<file path="config.mk">
export PLATFORM = asap7
export DESIGN_NAME = ym_timer_bank
export DESIGN_NICKNAME = d
export VERILOG_FILES = /design/src/rtl/ym_timer_bank.sv
export SDC_FILE = /design/constraint.sdc
export NUM_CORES = 1
export LEC_CHECK = 0
export ABC_AREA = 1
export BUFFER_PORTS_ARGS = -buffer_cell BUFx2_ASAP7_75t_R
export CELL_PAD_IN_SITES_DETAIL_PLACEMENT = 1
export CELL_PAD_IN_SITES_GLOBAL_PLACEMENT = 1
export CORE_UTILIZATION = 46
export CORNER = BC
export DETAILED_ROUTE_END_ITERATION = 8
export PLACE_DENSITY_LB_ADDON = 0.1
export SETUP_SLACK_MARGIN = 30.0
export SLEW_MARGIN = 10
export SYNTH_ARGS = -nofsm -noshare
export SYNTH_HDL_FRONTEND = slang
export SYNTH_SLANG_ARGS = --single-unit
</file>
<file path="constraint.sdc">
# times in ps, capacitances in fF
create_clock -name CLK -period 290 [get_ports CLK]
set_input_delay 43.5 -clock CLK [delete_from_list [all_inputs] [get_ports CLK]]
set_output_delay 43.5 -clock CLK [all_outputs]
set_load 0.5 [all_outputs]
</file>
<file path="src/rtl/ym_timer_bank.sv">
// ym_timer_bank: multi-channel YM2610-style timer bank (prescaler + loadable counter, one-shot or
// auto-reload, sticky flags, combined active-low IRQ). Define YM_TIMER_CSM_EN to add the CSM key-on pulse.
module ym_timer_bank #(
  parameter int CHANNELS   = 2,
  parameter int CNT_WIDTH  = 10,
  parameter int PRESCALE_W = 4
) (
  input  logic                          CLK,
  input  logic                          nRESET,
  input  logic                          TICK_144,
  input  logic [CHANNELS*CNT_WIDTH-1:0] LOAD_VALUE,
  input  logic [CHANNELS-1:0]           LOAD,
  input  logic [CHANNELS-1:0]           SET_RUN,
  input  logic [CHANNELS-1:0]           CLR_RUN,
  input  logic [CHANNELS-1:0]           CLR_FLAG,
  input  logic [CHANNELS-1:0]           ONESHOT,
  input  logic [CHANNELS-1:0]           IRQ_EN,
  output logic [CHANNELS-1:0]           RUN,
  output logic [CHANNELS-1:0]           OVF,
  output logic [CHANNELS-1:0]           OVF_FLAG,
`ifdef YM_TIMER_CSM_EN
  input  logic                          CSM_MODE,
  output logic                          CSM_KEYON,
`endif
  output logic                          nIRQ
);

  localparam int SW = CNT_WIDTH + PRESCALE_W;

  logic [CHANNELS-1:0] w_wrap;

  genvar g;
  generate
    for (g = 0; g < CHANNELS; g++) begin : g_ch
      logic [SW-1:0] r_state;
      logic          r_run;
      logic          r_ovf;
      logic          r_flag;
      logic [SW-1:0] w_reload;

      // Reload value is sampled live, so a mid-count change only affects the next reload.
      assign w_reload  = {LOAD_VALUE[g*CNT_WIDTH +: CNT_WIDTH], {PRESCALE_W{1'b0}}};
      assign w_wrap[g] = TICK_144 & r_run & ~LOAD[g] & (&r_state);

      always_ff @(posedge CLK or negedge nRESET) begin
        if (!nRESET) begin
          r_state <= '0;
          r_run   <= 1'b0;
          r_ovf   <= 1'b0;
          r_flag  <= 1'b0;
        end else begin
          if (LOAD[g] || w_wrap[g]) begin
            r_state <= w_reload;
          end else if (TICK_144 && r_run) begin
            r_state <= r_state + SW'(1);
          end

          if (CLR_RUN[g]) begin
            r_run <= 1'b0;
          end else if (LOAD[g] || SET_RUN[g]) begin
            r_run <= 1'b1;
          end else if (w_wrap[g] && ONESHOT[g]) begin
            r_run <= 1'b0;
          end

          r_ovf <= w_wrap[g];

          // A new overflow beats a coincident clear so no event is lost.
          if (w_wrap[g]) begin
            r_flag <= 1'b1;
          end else if (CLR_FLAG[g]) begin
            r_flag <= 1'b0;
          end
        end
      end

      assign RUN[g]      = r_run;
      assign OVF[g]      = r_ovf;
      assign OVF_FLAG[g] = r_flag;
    end
  endgenerate

  assign nIRQ = ~|(OVF_FLAG & IRQ_EN);

`ifdef YM_TIMER_CSM_EN
  logic r_csm_keyon;

  always_ff @(posedge CLK or negedge nRESET) begin
    if (!nRESET) begin
      r_csm_keyon <= 1'b0;
    end else begin
      r_csm_keyon <= w_wrap[0] & CSM_MODE;
    end
  end

  assign CSM_KEYON = r_csm_keyon;
`endif

endmodule

</file>
<file path="asap7_excerpts/config.mk">
# Some lines of asap7/config.mk
# A value set with ?= is a default, which the design's own settings replace.
export DONT_USE_CELLS          = *x1p*_ASAP7* *xp*_ASAP7*
export DONT_USE_CELLS          += SDF* ICG*
export MIN_ROUTING_LAYER       ?= M2
export MIN_CLK_ROUTING_LAYER   ?= M4
export MAX_ROUTING_LAYER       ?= M7
</file>
<file path="asap7_excerpts/tech.lef">
# Some lines of asap7/lef/asap7_tech_1x_201209.lef
LAYER M2
  TYPE ROUTING ;
  DIRECTION HORIZONTAL ;
  WIDTH 0.018 ;
  PITCH 0.045 0.036 ;
END M2
LAYER M3
  TYPE ROUTING ;
  DIRECTION VERTICAL ;
  PITCH 0.036 ;
  WIDTH 0.018 ;
END M3
LAYER M4
  TYPE ROUTING ;
  DIRECTION HORIZONTAL ;
  PITCH 0.048 ;
  WIDTH 0.024 ;
END M4
LAYER M5
  TYPE ROUTING ;
  DIRECTION VERTICAL ;
  PITCH 0.048 ;
  WIDTH 0.024 ;
END M5
LAYER M6
  TYPE ROUTING ;
  DIRECTION HORIZONTAL ;
  PITCH 0.064 ;
  WIDTH 0.032 ;
END M6
LAYER M7
  TYPE ROUTING ;
  DIRECTION VERTICAL ;
  PITCH 0.064 ;
  WIDTH 0.032 ;
  TYPE ROUTING ;
  DIRECTION VERTICAL ;
END M7
# Some lines of asap7/lef/asap7sc7p5t_28_R_1x_220121a.lef
SITE asap7sc7p5t
  CLASS CORE ;
  SIZE 0.054 BY 0.270 ;
END asap7sc7p5t
</file>
<file path="asap7_excerpts/setRC.tcl">
# Some lines of asap7/setRC.tcl
# kohm/um and fF/um, for estimates until the routed wires are extracted.
set_layer_rc -layer M2 -resistance 4.62311E-02 -capacitance 1.84542E-01
set_layer_rc -layer M3 -resistance 3.63251E-02 -capacitance 1.53955E-01
set_layer_rc -layer M4 -resistance 2.03083E-02 -capacitance 1.89434E-01
set_layer_rc -layer M5 -resistance 1.93005E-02 -capacitance 1.71593E-01
set_layer_rc -layer M6 -resistance 1.18619E-02 -capacitance 1.76146E-01
set_layer_rc -layer M7 -resistance 1.25311E-02 -capacitance 1.47030E-01
set_wire_rc -signal -resistance 3.23151E-02 -capacitance 1.73323E-01
set_wire_rc -clock -resistance 5.13971E-02 -capacitance 1.44549E-01
</file>
<file path="asap7_excerpts/cells.lib">
/* Excerpt of the cell library that the flow read, with its values unchanged. Cells: for some kinds
   of gate, the type with the most total area after synthesis of the first run. Some cells of the
   worst setup path after synthesis of the first run are included. Delay tables are given for some
   arcs of that path, cut to the rows and columns near its slews and loads. All files have the units
   and conditions of the first. Everything else is left out. */
/* asap7/lib/NLDM/asap7sc7p5t_INVBUF_RVT_FF_nldm_220122.lib.gz */
library (asap7sc7p5t_INVBUF_RVT_FF_nldm_211120) {
  delay_model : table_lookup;
  capacitive_load_unit (1,ff);
  leakage_power_unit : "1pW";
  time_unit : "1ps";
  voltage_unit : "1V";
  input_threshold_pct_fall : 50;
  input_threshold_pct_rise : 50;
  nom_temperature : 0;
  nom_voltage : 0.77;
  output_threshold_pct_fall : 50;
  output_threshold_pct_rise : 50;
  slew_lower_threshold_pct_fall : 10;
  slew_lower_threshold_pct_rise : 10;
  slew_upper_threshold_pct_fall : 90;
  slew_upper_threshold_pct_rise : 90;
  operating_conditions (PVT_0P77V_0C) {
    process : 1;
    temperature : 0;
    voltage : 0.77;
  }
  lu_table_template (delay_template_7x7_x1) {
    variable_1 : input_net_transition;
    variable_2 : total_output_net_capacitance;
  }
  cell (BUFx12f_ASAP7_75t_R) {
    area : 0.26244;
    pin (Y) {
      direction : output;
      function : "A";
      timing () {
        related_pin : "A";
        timing_sense : positive_unate;
        timing_type : combinational;
        cell_rise (delay_template_7x7_x1) {
          index_1 ("20, 40, 80");
          index_2 ("11.52, 23.04");
          values ( \
            "17.655, 20.8807", \
            "21.0962, 24.3763", \
            "25.5927, 28.9187" \
          );
        }
      }
    }
    pin (A) {
      direction : input;
      capacitance : 2.60175;
    }
  }
  cell (INVx2_ASAP7_75t_R) {
    area : 0.05832;
    pin (Y) {
      direction : output;
      function : "!A";
      timing () {
        related_pin : "A";
        timing_sense : negative_unate;
        timing_type : combinational;
        cell_fall (delay_template_7x7_x1) {
          index_1 ("10, 20");
          index_2 ("1.44, 2.88");
          values ( \
            "5.5889, 7.70026", \
            "7.02784, 9.84565" \
          );
        }
      }
    }
    pin (A) {
      direction : input;
      capacitance : 1.32045;
    }
  }
}
/* asap7/lib/NLDM/asap7sc7p5t_SIMPLE_RVT_FF_nldm_211120.lib.gz */
library (asap7sc7p5t_SIMPLE_RVT_FF_nldm_250407) {
  lu_table_template (delay_template_7x7) {
    variable_1 : input_net_transition;
    variable_2 : total_output_net_capacitance;
  }
  cell (AND3x4_ASAP7_75t_R) {
    area : 0.20412;
    pin (Y) {
      direction : output;
      function : "(A * B * C)";
      timing () {
        related_pin : "A";
        timing_sense : positive_unate;
        timing_type : combinational;
        cell_rise (delay_template_7x7) {
          index_1 ("5, 10, 20");
          index_2 ("2.88, 5.76");
          values ( \
            "18.9065, 21.8589", \
            "20.2761, 23.2272", \
            "23.0439, 25.983" \
          );
        }
      }
    }
    pin (A) {
      direction : input;
      capacitance : 1.08526;
    }
    pin (B) {
      direction : input;
      capacitance : 1.04071;
    }
    pin (C) {
      direction : input;
      capacitance : 1.07619;
    }
  }
  cell (NAND2x2_ASAP7_75t_R) {
    area : 0.1458;
    pin (Y) {
      direction : output;
      function : "(!A) + (!B)";
      timing () {
        related_pin : "B";
        timing_sense : negative_unate;
        timing_type : combinational;
        cell_rise (delay_template_7x7) {
          index_1 ("10, 20, 40");
          index_2 ("1.44, 2.88, 5.76");
          values ( \
            "7.92297, 10.0419, 14.0515", \
            "10.1703, 12.9648, 17.418", \
            "13.4707, 17.103, 22.9483" \
          );
        }
      }
    }
    pin (A) {
      direction : input;
      capacitance : 2.09909;
    }
    pin (B) {
      direction : input;
      capacitance : 2.22176;
    }
  }
  cell (NOR2x1_ASAP7_75t_R) {
    area : 0.08748;
    cell_leakage_power : 45.8729;
    leakage_power () {
      value : 45.8729;
    }
    pin (Y) {
      direction : output;
      function : "(!A * !B)";
    }
    pin (A) {
      direction : input;
      capacitance : 1.08944;
    }
    pin (B) {
      direction : input;
      capacitance : 1.10419;
    }
  }
  cell (NOR2x2_ASAP7_75t_R) {
    area : 0.1458;
    pin (Y) {
      direction : output;
      function : "(!A * !B)";
      timing () {
        related_pin : "A";
        timing_sense : negative_unate;
        timing_type : combinational;
        cell_fall (delay_template_7x7) {
          index_1 ("10, 20, 40");
          index_2 ("2.88, 5.76, 11.52");
          values ( \
            "10.2645, 13.7471, 20.5541", \
            "13.02, 16.8879, 23.7455", \
            "16.8085, 21.8272, 29.9906" \
          );
        }
      }
    }
    pin (A) {
      direction : input;
      capacitance : 2.10831;
    }
    pin (B) {
      direction : input;
      capacitance : 2.22658;
    }
  }
  cell (XOR2x2_ASAP7_75t_R) {
    area : 0.16038;
    cell_leakage_power : 157.72;
    leakage_power () {
      value : 157.72;
    }
    pin (Y) {
      direction : output;
      function : "(A * !B) + (!A * B)";
    }
    pin (A) {
      direction : input;
      capacitance : 0.995826;
    }
    pin (B) {
      direction : input;
      capacitance : 1.08174;
    }
  }
}
/* asap7/lib/NLDM/asap7sc7p5t_SEQ_RVT_FF_nldm_220123.lib */
library (asap7sc7p5t_SEQ_RVT_FF_nldm_220123) {
  lu_table_template (delay_template_7x7) {
    variable_1 : input_net_transition;
    variable_2 : total_output_net_capacitance;
  }
  cell (DFFASRHQNx1_ASAP7_75t_R) {
    area : 0.37908;
    leakage_power () {
      value : 190.671;
    }
    pin (QN) {
      direction : output;
      function : "IQN";
      timing () {
        related_pin : "CLK";
        timing_sense : non_unate;
        timing_type : rising_edge;
        cell_rise (delay_template_7x7) {
          index_1 ("5, 10, 20");
          index_2 ("2.88, 5.76");
          values ( \
            "46.3054, 55.9834", \
            "47.8334, 57.5094", \
            "50.5411, 60.2201" \
          );
        }
      }
    }
    pin (CLK) {
      direction : input;
      capacitance : 0.503152;
    }
    pin (D) {
      direction : input;
      capacitance : 0.623429;
    }
    pin (RESETN) {
      direction : input;
      capacitance : 0.802909;
    }
    pin (SETN) {
      direction : input;
      capacitance : 1.16446;
    }
    ff (IQN,IQNN) {
      clear : "!SETN";
      clocked_on : "CLK";
      next_state : "!D";
      preset : "!RESETN";
    }
  }
}
</file>
* Word level (Yosys, flattened, before mapping)
Cells that the tools add are included.
** Word-level totals
- Input port bits :: 35
- Output and inout port bits :: 7
- Flip-flop bits (word level) :: 34
- Word-level logic and storage cells :: 51
** Operators by class
- Add/sub/neg operators :: 2
- Bitwise gates (word level) :: 9
- Reductions and logical operators :: 18
- Multiplexer cells :: 14
** Operators with widths (number)
- 14-bit two-way mux :: 4
- 14-bit by 1-bit adder with 14-bit output (second input constant) :: 2
- 14-bit AND reduction :: 2
- 1-bit two-way mux :: 10
- 2-bit nonzero test :: 4
- 1-bit AND :: 6
- 3-bit nonzero test :: 2
- 1-bit logical AND :: 4
- 1-bit logical OR :: 4
- 2-bit AND :: 1
- 1-bit NOT :: 2
- 2-bit OR reduction :: 1
- 1-bit logical NOT :: 1

* Longest topological paths before layout
Gate-level depths: netlist of the first run.
- Depth after elaboration :: 7
- Depth in mapped cells :: 9
- Depth with buffers taken out :: 9

* Worst setup path before layout of the first run
Ideal clock, no wire load.
- Path type :: reg-to-reg
- Start :: register g_ch[1].r_state[0]
- End :: register g_ch[1].r_state[2]
- Setup slack :: 73.4 ps
- Library setup time :: 14.7 ps
- Stages on the path, launching flop included :: 9
- Path buffers :: 1
- Arrival :: 201.9 ps
- Path through :: DFFASRHQNx1 -> NOR2x2 -> NAND2x2 -> NOR2x2 -> NAND2x2 -> INVx2 -> AOI21x1 -> BUFx12f -> AND3x4
** On the way
- Cells in the longest elaborated chain, start to end :: 4
** RTL lines
- from (decl) :: line 35 : logic [SW-1:0] r_state;
- from (signal assigned) :: line 53 : r_state <= w_reload;
- from (signal assigned) :: line 55 : r_state <= r_state + SW'(1);
- branches (longest 4 deep; another with 14-bit by 1-bit adder with 14-bit output)
Parallel ways; which one is timed is not known. The select of a mux whose other input is x is not followed.
A chain may end at the register's enable or synchronous reset.

* Worst setup path in the final report of the first run
- Start :: register g_ch[1].r_state[0]
- End :: register g_ch[1].r_state[1]
The elaborated chain is that of the path after synthesis.

* Use of the excerpt's cells after synthesis of the first run
** Cells by type
- DFFASRHQNx1 :: number 34, area of all instances 12.889 um2
- NOR2x1 :: number 33, area of all instances 2.887 um2
- XOR2x2 :: number 15, area of all instances 2.406 um2
- NAND2x2 :: number 7, area of all instances 1.021 um2
- NOR2x2 :: number 4, area of all instances 0.583 um2
- BUFx12f :: number 1, area of all instances 0.262 um2
- AND3x4 :: number 1, area of all instances 0.204 um2
- INVx2 :: number 3, area of all instances 0.175 um2
- other types (21) :: number 147, area of all instances 14.216 um2
- total :: number 245, area of all instances 34.642 um2

* Cell delays on the worst setup path before layout of the first run
Ideal clock, no wire load.
** Launch
- Path type :: reg-to-reg
- Clock arrival at the launching flip-flop :: 0.0 ps
** Arcs
- DFFASRHQNx1 :: timing arc CLK to QN, edges rise to rise, slew at the input 0.0 ps, load capacitance 4.96 fF, arc delay 51.8 ps, output arrival 51.8 ps
- NOR2x2 :: timing arc A to Y, edges rise to fall, slew at the input 39.3 ps, load capacitance 4.87 fF, arc delay 20.1 ps, output arrival 71.9 ps
- NAND2x2 :: timing arc A to Y, edges fall to rise, slew at the input 23.3 ps, load capacitance 5.00 fF, arc delay 18.6 ps, output arrival 90.5 ps
- NOR2x2 :: timing arc A to Y, edges rise to fall, slew at the input 23.0 ps, load capacitance 6.81 fF, arc delay 18.9 ps, output arrival 109.4 ps
- NAND2x2 :: timing arc B to Y, edges fall to rise, slew at the input 23.9 ps, load capacitance 2.42 fF, arc delay 12.8 ps, output arrival 122.3 ps
- INVx2 :: timing arc A to Y, edges rise to fall, slew at the input 16.1 ps, load capacitance 2.17 fF, arc delay 7.8 ps, output arrival 130.0 ps
- AOI21x1 :: timing arc A2 to Y, edges fall to rise, slew at the input 9.2 ps, load capacitance 7.99 fF, arc delay 27.1 ps, output arrival 157.2 ps
- BUFx12f :: timing arc A to Y, edges rise to rise, slew at the input 50.7 ps, load capacitance 20.59 fF, arc delay 24.9 ps, output arrival 182.1 ps
- AND3x4 :: timing arc A to Y, edges rise to rise, slew at the input 16.7 ps, load capacitance 0.62 fF, arc delay 19.8 ps, output arrival 201.9 ps
** End of the path
- Arrival :: 201.9 ps
- Required time :: 275.3 ps
- Setup slack :: 73.4 ps

==> results.toml, run 1 <==
[status]
status = "finished clean"

[worst_setup_path]
crit_type = "reg2reg"
required_ps = 313
startpoint_type = "register"
cp.arrival_ps = 249
cp-end-kind = "register"
cp_max_fo = 13

[drt]
top_layer = "M5"
vias = 2192
routed_via_density = 5.753
wl_m4_um = 36
drtIter0Drc = 71
wl_m2_um = 199
routed_wl_um = 570
wl_per_cell_um = 1.496
drc_errors = 0
dr.pass1.iters = 3
m3_length_um = 300
antenna_left = 0

[global_routing]
grt_pass1_vias = 2343
grt.overflow.total = 0
grt_max_degree = 35
grt_pass1_wl_um = 995
grtUsageTotal_pct = 6.794

[layout]
nNetsFinal = 354
synthToLayoutAreaGrowth_pct = 17.72
n_antenna_cell = 0
drive_gt1_share_pct = 29.15

[clocking]
root_buffer = "BUFx2"
ctsResizeCount = 0
htreeDepth = 2
numCtsBuffers = 5
cts_tree = "built"
cts_setup_buffers = 0
clk_path_buf_depth = 2
cts_sinks = 34
insertion_delay_ps = 37
clk_pin_slew_ps = 22
ctsHoldBuffers = 0

[synthesis]
syn_inst = 245
synth_area_um2 = 34.64
synth-seq-cells = 34
synth-seq-area-share_pct = 37.21
yosysTopAreaCell = "DFFASRHQNx1"
syn_area_per_cell_um2 = 0.1414
ys_warn_count = 1
synth_area_leaders = "DFFASRHQNx1, NOR2x1, XOR2x2, NAND2x1, OAI21x1"
synth.top_cell.area_share_pct = 37.21
synth.distinct_cells = 29

[place]
gp_congestion = 0.5268
dp_worst_setup_slack_ps = 67.53
place.port_buffers = 41
place_hpwl_um = 460.6

[die]
core_area_um2 = 72.32
start_util_pct = 47.90
die_y_um = 10.68
die_x_um = 10.68
row_count = 31
dieArea_um2 = 114.0
io_pins = 42

[sta]
holdWs_ps = 7.932
slew_viol_final = 0
worst_slew_pin_slew_ps = 111.5
relSlewSlack_pct = 65.17
hold_violations = 0
fin_ws_ps = 63.85
fin_worst_skew_ps = 3.046
max_freq_mhz = 4422
fin_crit_sh_pct = 77.98
finalSetupTns_ps = 0
min_period_ps = 226.2
finalSetupViolCount = 0
rsz0062_at_grt = "false"

[run]
drv_cap = 0

[power]
internal_power_uw = 252.6
power.density_nw_per_um2 = 10080
switching_power_uw = 158.7
cellLeakagePower_nw = 19.24
vdd_drop_max_mv = 2.890
pwr-share-seq_pct = 44.6
pwr-share-clk_pct = 21.4
p_comb_share_pct = 34.0
p_sw_share_pct = 38.59

[hold_path]
hold_class = "in2reg"
[power by group through the flow]
stage          Clock [mW]  Sequential, mW  Combinational [mW]
3_5_place_dp            0           0.188               0.141
4_1_cts            0.0908           0.184               0.141
6_report           0.0880           0.183               0.140
5_1_grt            0.0964           0.185               0.148
3_3_place_gp            0           0.187               0.139
2_1_floorplan           0           0.185               0.117
[Yosys cell counts, drive strengths merged]
cell type	number
XNOR2	1
AND2	1
BUF	10
AO21	5
TIEHI	1
XOR2	15
AOI211	2
OR3	1
OR2	1
AND4	2
AND3	6
OAI21	18
OA21	4
NOR2	37
NAND2	31
NAND3	7
DFFASRHQN	34
NOR3	3
AOI21	15
INV	41
AOI22	10
[layout by cell type, fill, tap and decap left out]
cell / n
NOR2x1: 33
NOR3x1: 3
BUFx6f: 1
AOI22x1: 10
NOR2x2: 4
DFFASRHQNx1: 34
NAND3x1: 3
NAND2x1: 24
AND2x2: 1
OAI21x1: 18
XOR2x2: 15
OR2x2: 1
XNOR2x2: 1
AO21x1: 5
NAND3x2: 4
INVx4: 1
AND4x1: 2
AND3x4: 1
TIEHIx1: 34
OA21x2: 4
INVx2: 3
BUFx3: 2
AND3x1: 5
OR3x1: 1
BUFx2: 48
INVx1: 37
NAND2x2: 7
AOI21x1: 15
AOI211x1: 2
[worst max-delay path, cell delays in order, from the launching register on]
cell and delay [ps]:
DFFASRHQNx1 59, NOR2x2 21, NAND2x2 19, NOR2x2 20, NAND2x2 13, INVx2 8, AOI21x1 11, BUFx6f 24
INVx4 17, AOI211x1 14
[per-stage QoR]
| step | utilization (%) | std cells | cell area, µm² | power, mW |
|---|---|---|---|---|
| 2_1_floorplan | - | 278 | 36.09 | 0.3026 |
| 6_report | 56.39 | 381 | 40.78 | 0.4113 |
| 3_3_place_gp | 55.69 | 374 | 40.27 | 0.3266 |
| 3_5_place_dp | 55.69 | 374 | 40.27 | 0.3284 |
| 5_1_grt | 56.39 | 381 | 40.78 | 0.4291 |
| 4_1_cts | 56.39 | 381 | 40.78 | 0.4153 |
[worst paths after layout]
kind	startpoint	slack (ps)	cells after the start	endpoint
setup / recovery	g_ch[1].r_state[0]$_DFFE_PN0P_	64	9	g_ch[1].r_state[1]$_DFFE_PN0P_
hold / removal	CLR_RUN[0]	8	2	g_ch[0].r_run$_DFFE_PN0P_
setup reg to reg	g_ch[1].r_state[0]$_DFFE_PN0P_	64	9	g_ch[1].r_state[1]$_DFFE_PN0P_
hold reg to reg	g_ch[0].r_flag$_DFFE_PN0P_	38	1	g_ch[0].r_flag$_DFFE_PN0P_
max in group asynchronous	nRESET	244	1	g_ch[1].r_state[12]$_DFFE_PN0P_
min in group asynchronous	nRESET	23	1	g_ch[0].r_state[7]$_DFFE_PN0P_
[final cells by class]
| class | count | area (µm²) |
|---|---|---|
| well taps | 62 | 1.808 |
| inverters | 41 | 1.881 |
| tie cells | 34 | 1.487 |
| multi-input cells | 159 | 18.90 |
| fillers | 536 | 31.54 |
| repair buffers | 44 | 3.310 |
| flip-flops and latches | 34 | 12.89 |
| clock buffers | 7 | 0.5103 |
[sequential cells by signal, indices dropped and copies added, names as in the netlist]
| name | cells |
|---|---|
| g_ch.r_flag | 2 |
| g_ch.r_ovf | 2 |
| g_ch.r_run | 2 |
| g_ch.r_state | 28 |
[kinds of logic after synthesis]
family | Yosys count | synth area share [%]
AOI/OAI and AO/OA | 54 | 18.77
xor gates and xnor gates | 16 | 7.407
buffers and inverters | 51 | 8.123
DFF | 34 | 37.21
other | 1 | 0.1263
and+or+nand+nor | 89 | 28.37
[metal layers]
layer	global-route usage (%)	up-vias
M2	13.36	1212
M6	0	0
M1	-	878
M7	0	-
M3	14.62	70
M4	2.200	32
M5	2.851	0
Power figures use the tool's default switching activity.
==> inputs of run 2 (changes only) <==
- clock period: 290 -> 210 ps (I/O delays scaled with it)
==> results.toml, run 2 (synthesis results as in run 1) <==
[status]
status = "finished clean"

[hold_path]
hold_class = "in2reg"
holdPathStages = 3
holdPathEnd = "g_ch[1].r_state[7]$_DFFE_PN0P_"
min_from = "LOAD_VALUE[13]"

[power]
switching_power_uw = 237.4
internal_power_uw = 394.2
cellLeakagePower_nw = 23.90
p_sw_share_pct = 37.59
p_total_uw = 631.6
power.density_nw_per_um2 = 13850
p_comb_share_pct = 39.8
pwr-share-clk_pct = 21.0
pwr-share-seq_pct = 39.2
vdd_drop_max_mv = 3.074

[die]
die_x_um = 10.68
io_pins = 42
start_util_pct = 47.90
row_count = 31
die_y_um = 10.68
dieArea_um2 = 114.0
core_area_um2 = 72.32

[clocking]
cts_sinks = 34
cts_tree = "built"
clk_path_buf_depth = 2
numCtsBuffers = 5
insertion_delay_ps = 37
root_buffer = "BUFx2"
htreeDepth = 2
clk_pin_slew_ps = 24

[layout]
final_cell_mix = "BUFx2, INVx1, DFFASRHQNx1, TIEHIx1, BUFx3"
largest_register = "g_ch.r_state"
largest_register_ffs = 28
n_antenna_cell = 0
drive_gt1_share_pct = 39.72
mostFrequentLayoutCell = "BUFx2"
post-route-util_pct = 63.08
nNetsFinal = 396
synthToLayoutAreaGrowth_pct = 31.69

[sta]
relSlewSlack_pct = 63.32
finalSetupTns_ps = 0
fin_crit_sh_pct = 90.59
min_period_ps = 190.2
hold_violations = 0
slew_viol_final = 0
worst_slew_pin_slew_ps = 117.4
max_freq_mhz = 5257
finalSetupViolCount = 0
rsz0062_at_grt = "true"
fin_worst_skew_ps = 3.345

[worst_setup_path]
cp-end-kind = "register"
cp_max_fo = 5
startpoint_type = "register"
r2r-end = "g_ch[1].r_state[9]$_DFFE_PN0P_"
ff2ff_path_depth = 10
slowest_delay_ps = 48
r2r_start = "g_ch[1].r_state[5]$_DFFE_PN0P_"
cp.arrival_ps = 215
crit_type = "reg2reg"
reg2reg_slack_ps = 20
required_ps = 235
crit_chain = "NOR2x1 > NAND2x1 > NOR2x2 > NAND2x2 > INVx2 > AOI21x1 > BUFx6f > INVx8 > AOI21x1 > NAND2x1"
cp_slowest_cell = "DFFASRHQNx1"

[drt]
m3_length_um = 347
routed_via_density = 5.694
wl_m4_um = 40
antenna_left = 0
wl_per_cell_um = 1.562
wl_m2_um = 244
dr.pass1.iters = 2
drc_errors = 0
routed_wl_um = 659
vias = 2403
drtIter0Drc = 59

[place]
place.port_buffers = 41
place_hpwl_um = 480.4
gp_congestion = 0.5347

[run]
drv_cap = 0

[global_routing]
grt_pass1_wl_um = 1079
grtUsageTotal_pct = 7.443
grt.overflow.total = 0
grt_max_degree = 35
grt_pass1_vias = 2402
## run 2: cell types whose count changed in the layout (fill, tap and decap cells not counted), moves of 2 or more
cell | previous run | this run
NAND2x2 | 7 | 10
BUFx2 | 48 | 50
BUFx3 | 2 | 32
NOR2x1 | 33 | 28
NOR2x2 | 4 | 9
NAND2x1 | 24 | 21
BUFx6f | 1 | 6
## run 2: worst max path at each step
| stage | cells past startpoint | start | end |
|---|---|---|---|
| after floorplan | 8 | g_ch[1].r_state[0]$_DFFE_PN0P_ | g_ch[1].r_state[2]$_DFFE_PN0P_ |
| after global routing | 10 | g_ch[1].r_state[1]$_DFFE_PN0P_ | g_ch[1].r_state[8]$_DFFE_PN0P_ |
| after CTS | 9 | g_ch[1].r_state[9]$_DFFE_PN0P_ | g_ch[1].r_state[1]$_DFFE_PN0P_ |
| final | 10 | g_ch[1].r_state[5]$_DFFE_PN0P_ | g_ch[1].r_state[9]$_DFFE_PN0P_ |
| after global placement | 10 | g_ch[1].r_state[8]$_DFFE_PN0P_ | g_ch[1].r_state[8]$_DFFE_PN0P_ |
| after detailed placement | 10 | g_ch[1].r_state[8]$_DFFE_PN0P_ | g_ch[1].r_state[10]$_DFFE_PN0P_ |
## run 2: power by group through the flow
stage / clock network (mW) / registers [mW] / logic, mW
2_1_floorplan: 0 / 0.256 / 0.163
3_3_place_gp: 0 / 0.254 / 0.211
3_5_place_dp: 0 / 0.254 / 0.213
4_1_cts: 0.135 / 0.248 / 0.233
5_1_grt: 0.142 / 0.250 / 0.263
6_report: 0.133 / 0.248 / 0.251
## run 2: per-stage QoR
step / hold slack [ps] / area, µm² / setup WS, ps / std cells
2_1_floorplan: 14.60 / 36.22 / -6.590 / 278
3_3_place_gp: 37.60 / 41.31 / 17.08 / 383
3_5_place_dp: 37.58 / 41.31 / 15.57 / 383
4_1_cts: 0.8119 / 43.92 / 21.21 / 408
5_1_grt: -0.1634 / 45.62 / 13.97 / 422
6_report: 1.671 / 45.62 / 19.77 / 422
## run 2: routing by layer
layer  share of wire (%)  global-route usage [%]
M7                     0                       0
M2                    37                   15.50
M3                    53                   16.14
M4                   6.1                   2.164
M5                   4.1                   2.251
M6                     0                       0
## run 2: cell type report
| type | count | area (µm²) |
|---|---|---|
| Timing Repair Buffer | 85 | 7.334 |
| Timing Repair inverter | 1 | 0.1166 |
| Tie cell | 34 | 1.487 |
| Clock buffer | 6 | 0.5395 |
| Sequential cell | 34 | 12.89 |
| Fill cell | 569 | 26.70 |
| Multi-Input combinational cell | 159 | 19.49 |
| Inverter | 41 | 1.954 |
| Tap cell | 62 | 1.808 |
## run 2: timing repair
action                                 in CTS  in global routing
setup endpoints to repair                  26                 27
setup buffers                              13                 14
endpoints found under the hold margin       4                  0
resized for setup                           9                  6
hold buffers                                4                  0
pin swaps                                  13                 12
gates cloned                                2                  0
## run 2: critical path, delay by kind of cell, from the launching register on
kind / cells / cell delay (ps)
buffers and inverters: 3 / 38
DFF: 1 / 48
and+or+nand+nor: 5 / 62
AOI/OAI and AO/OA: 2 / 22
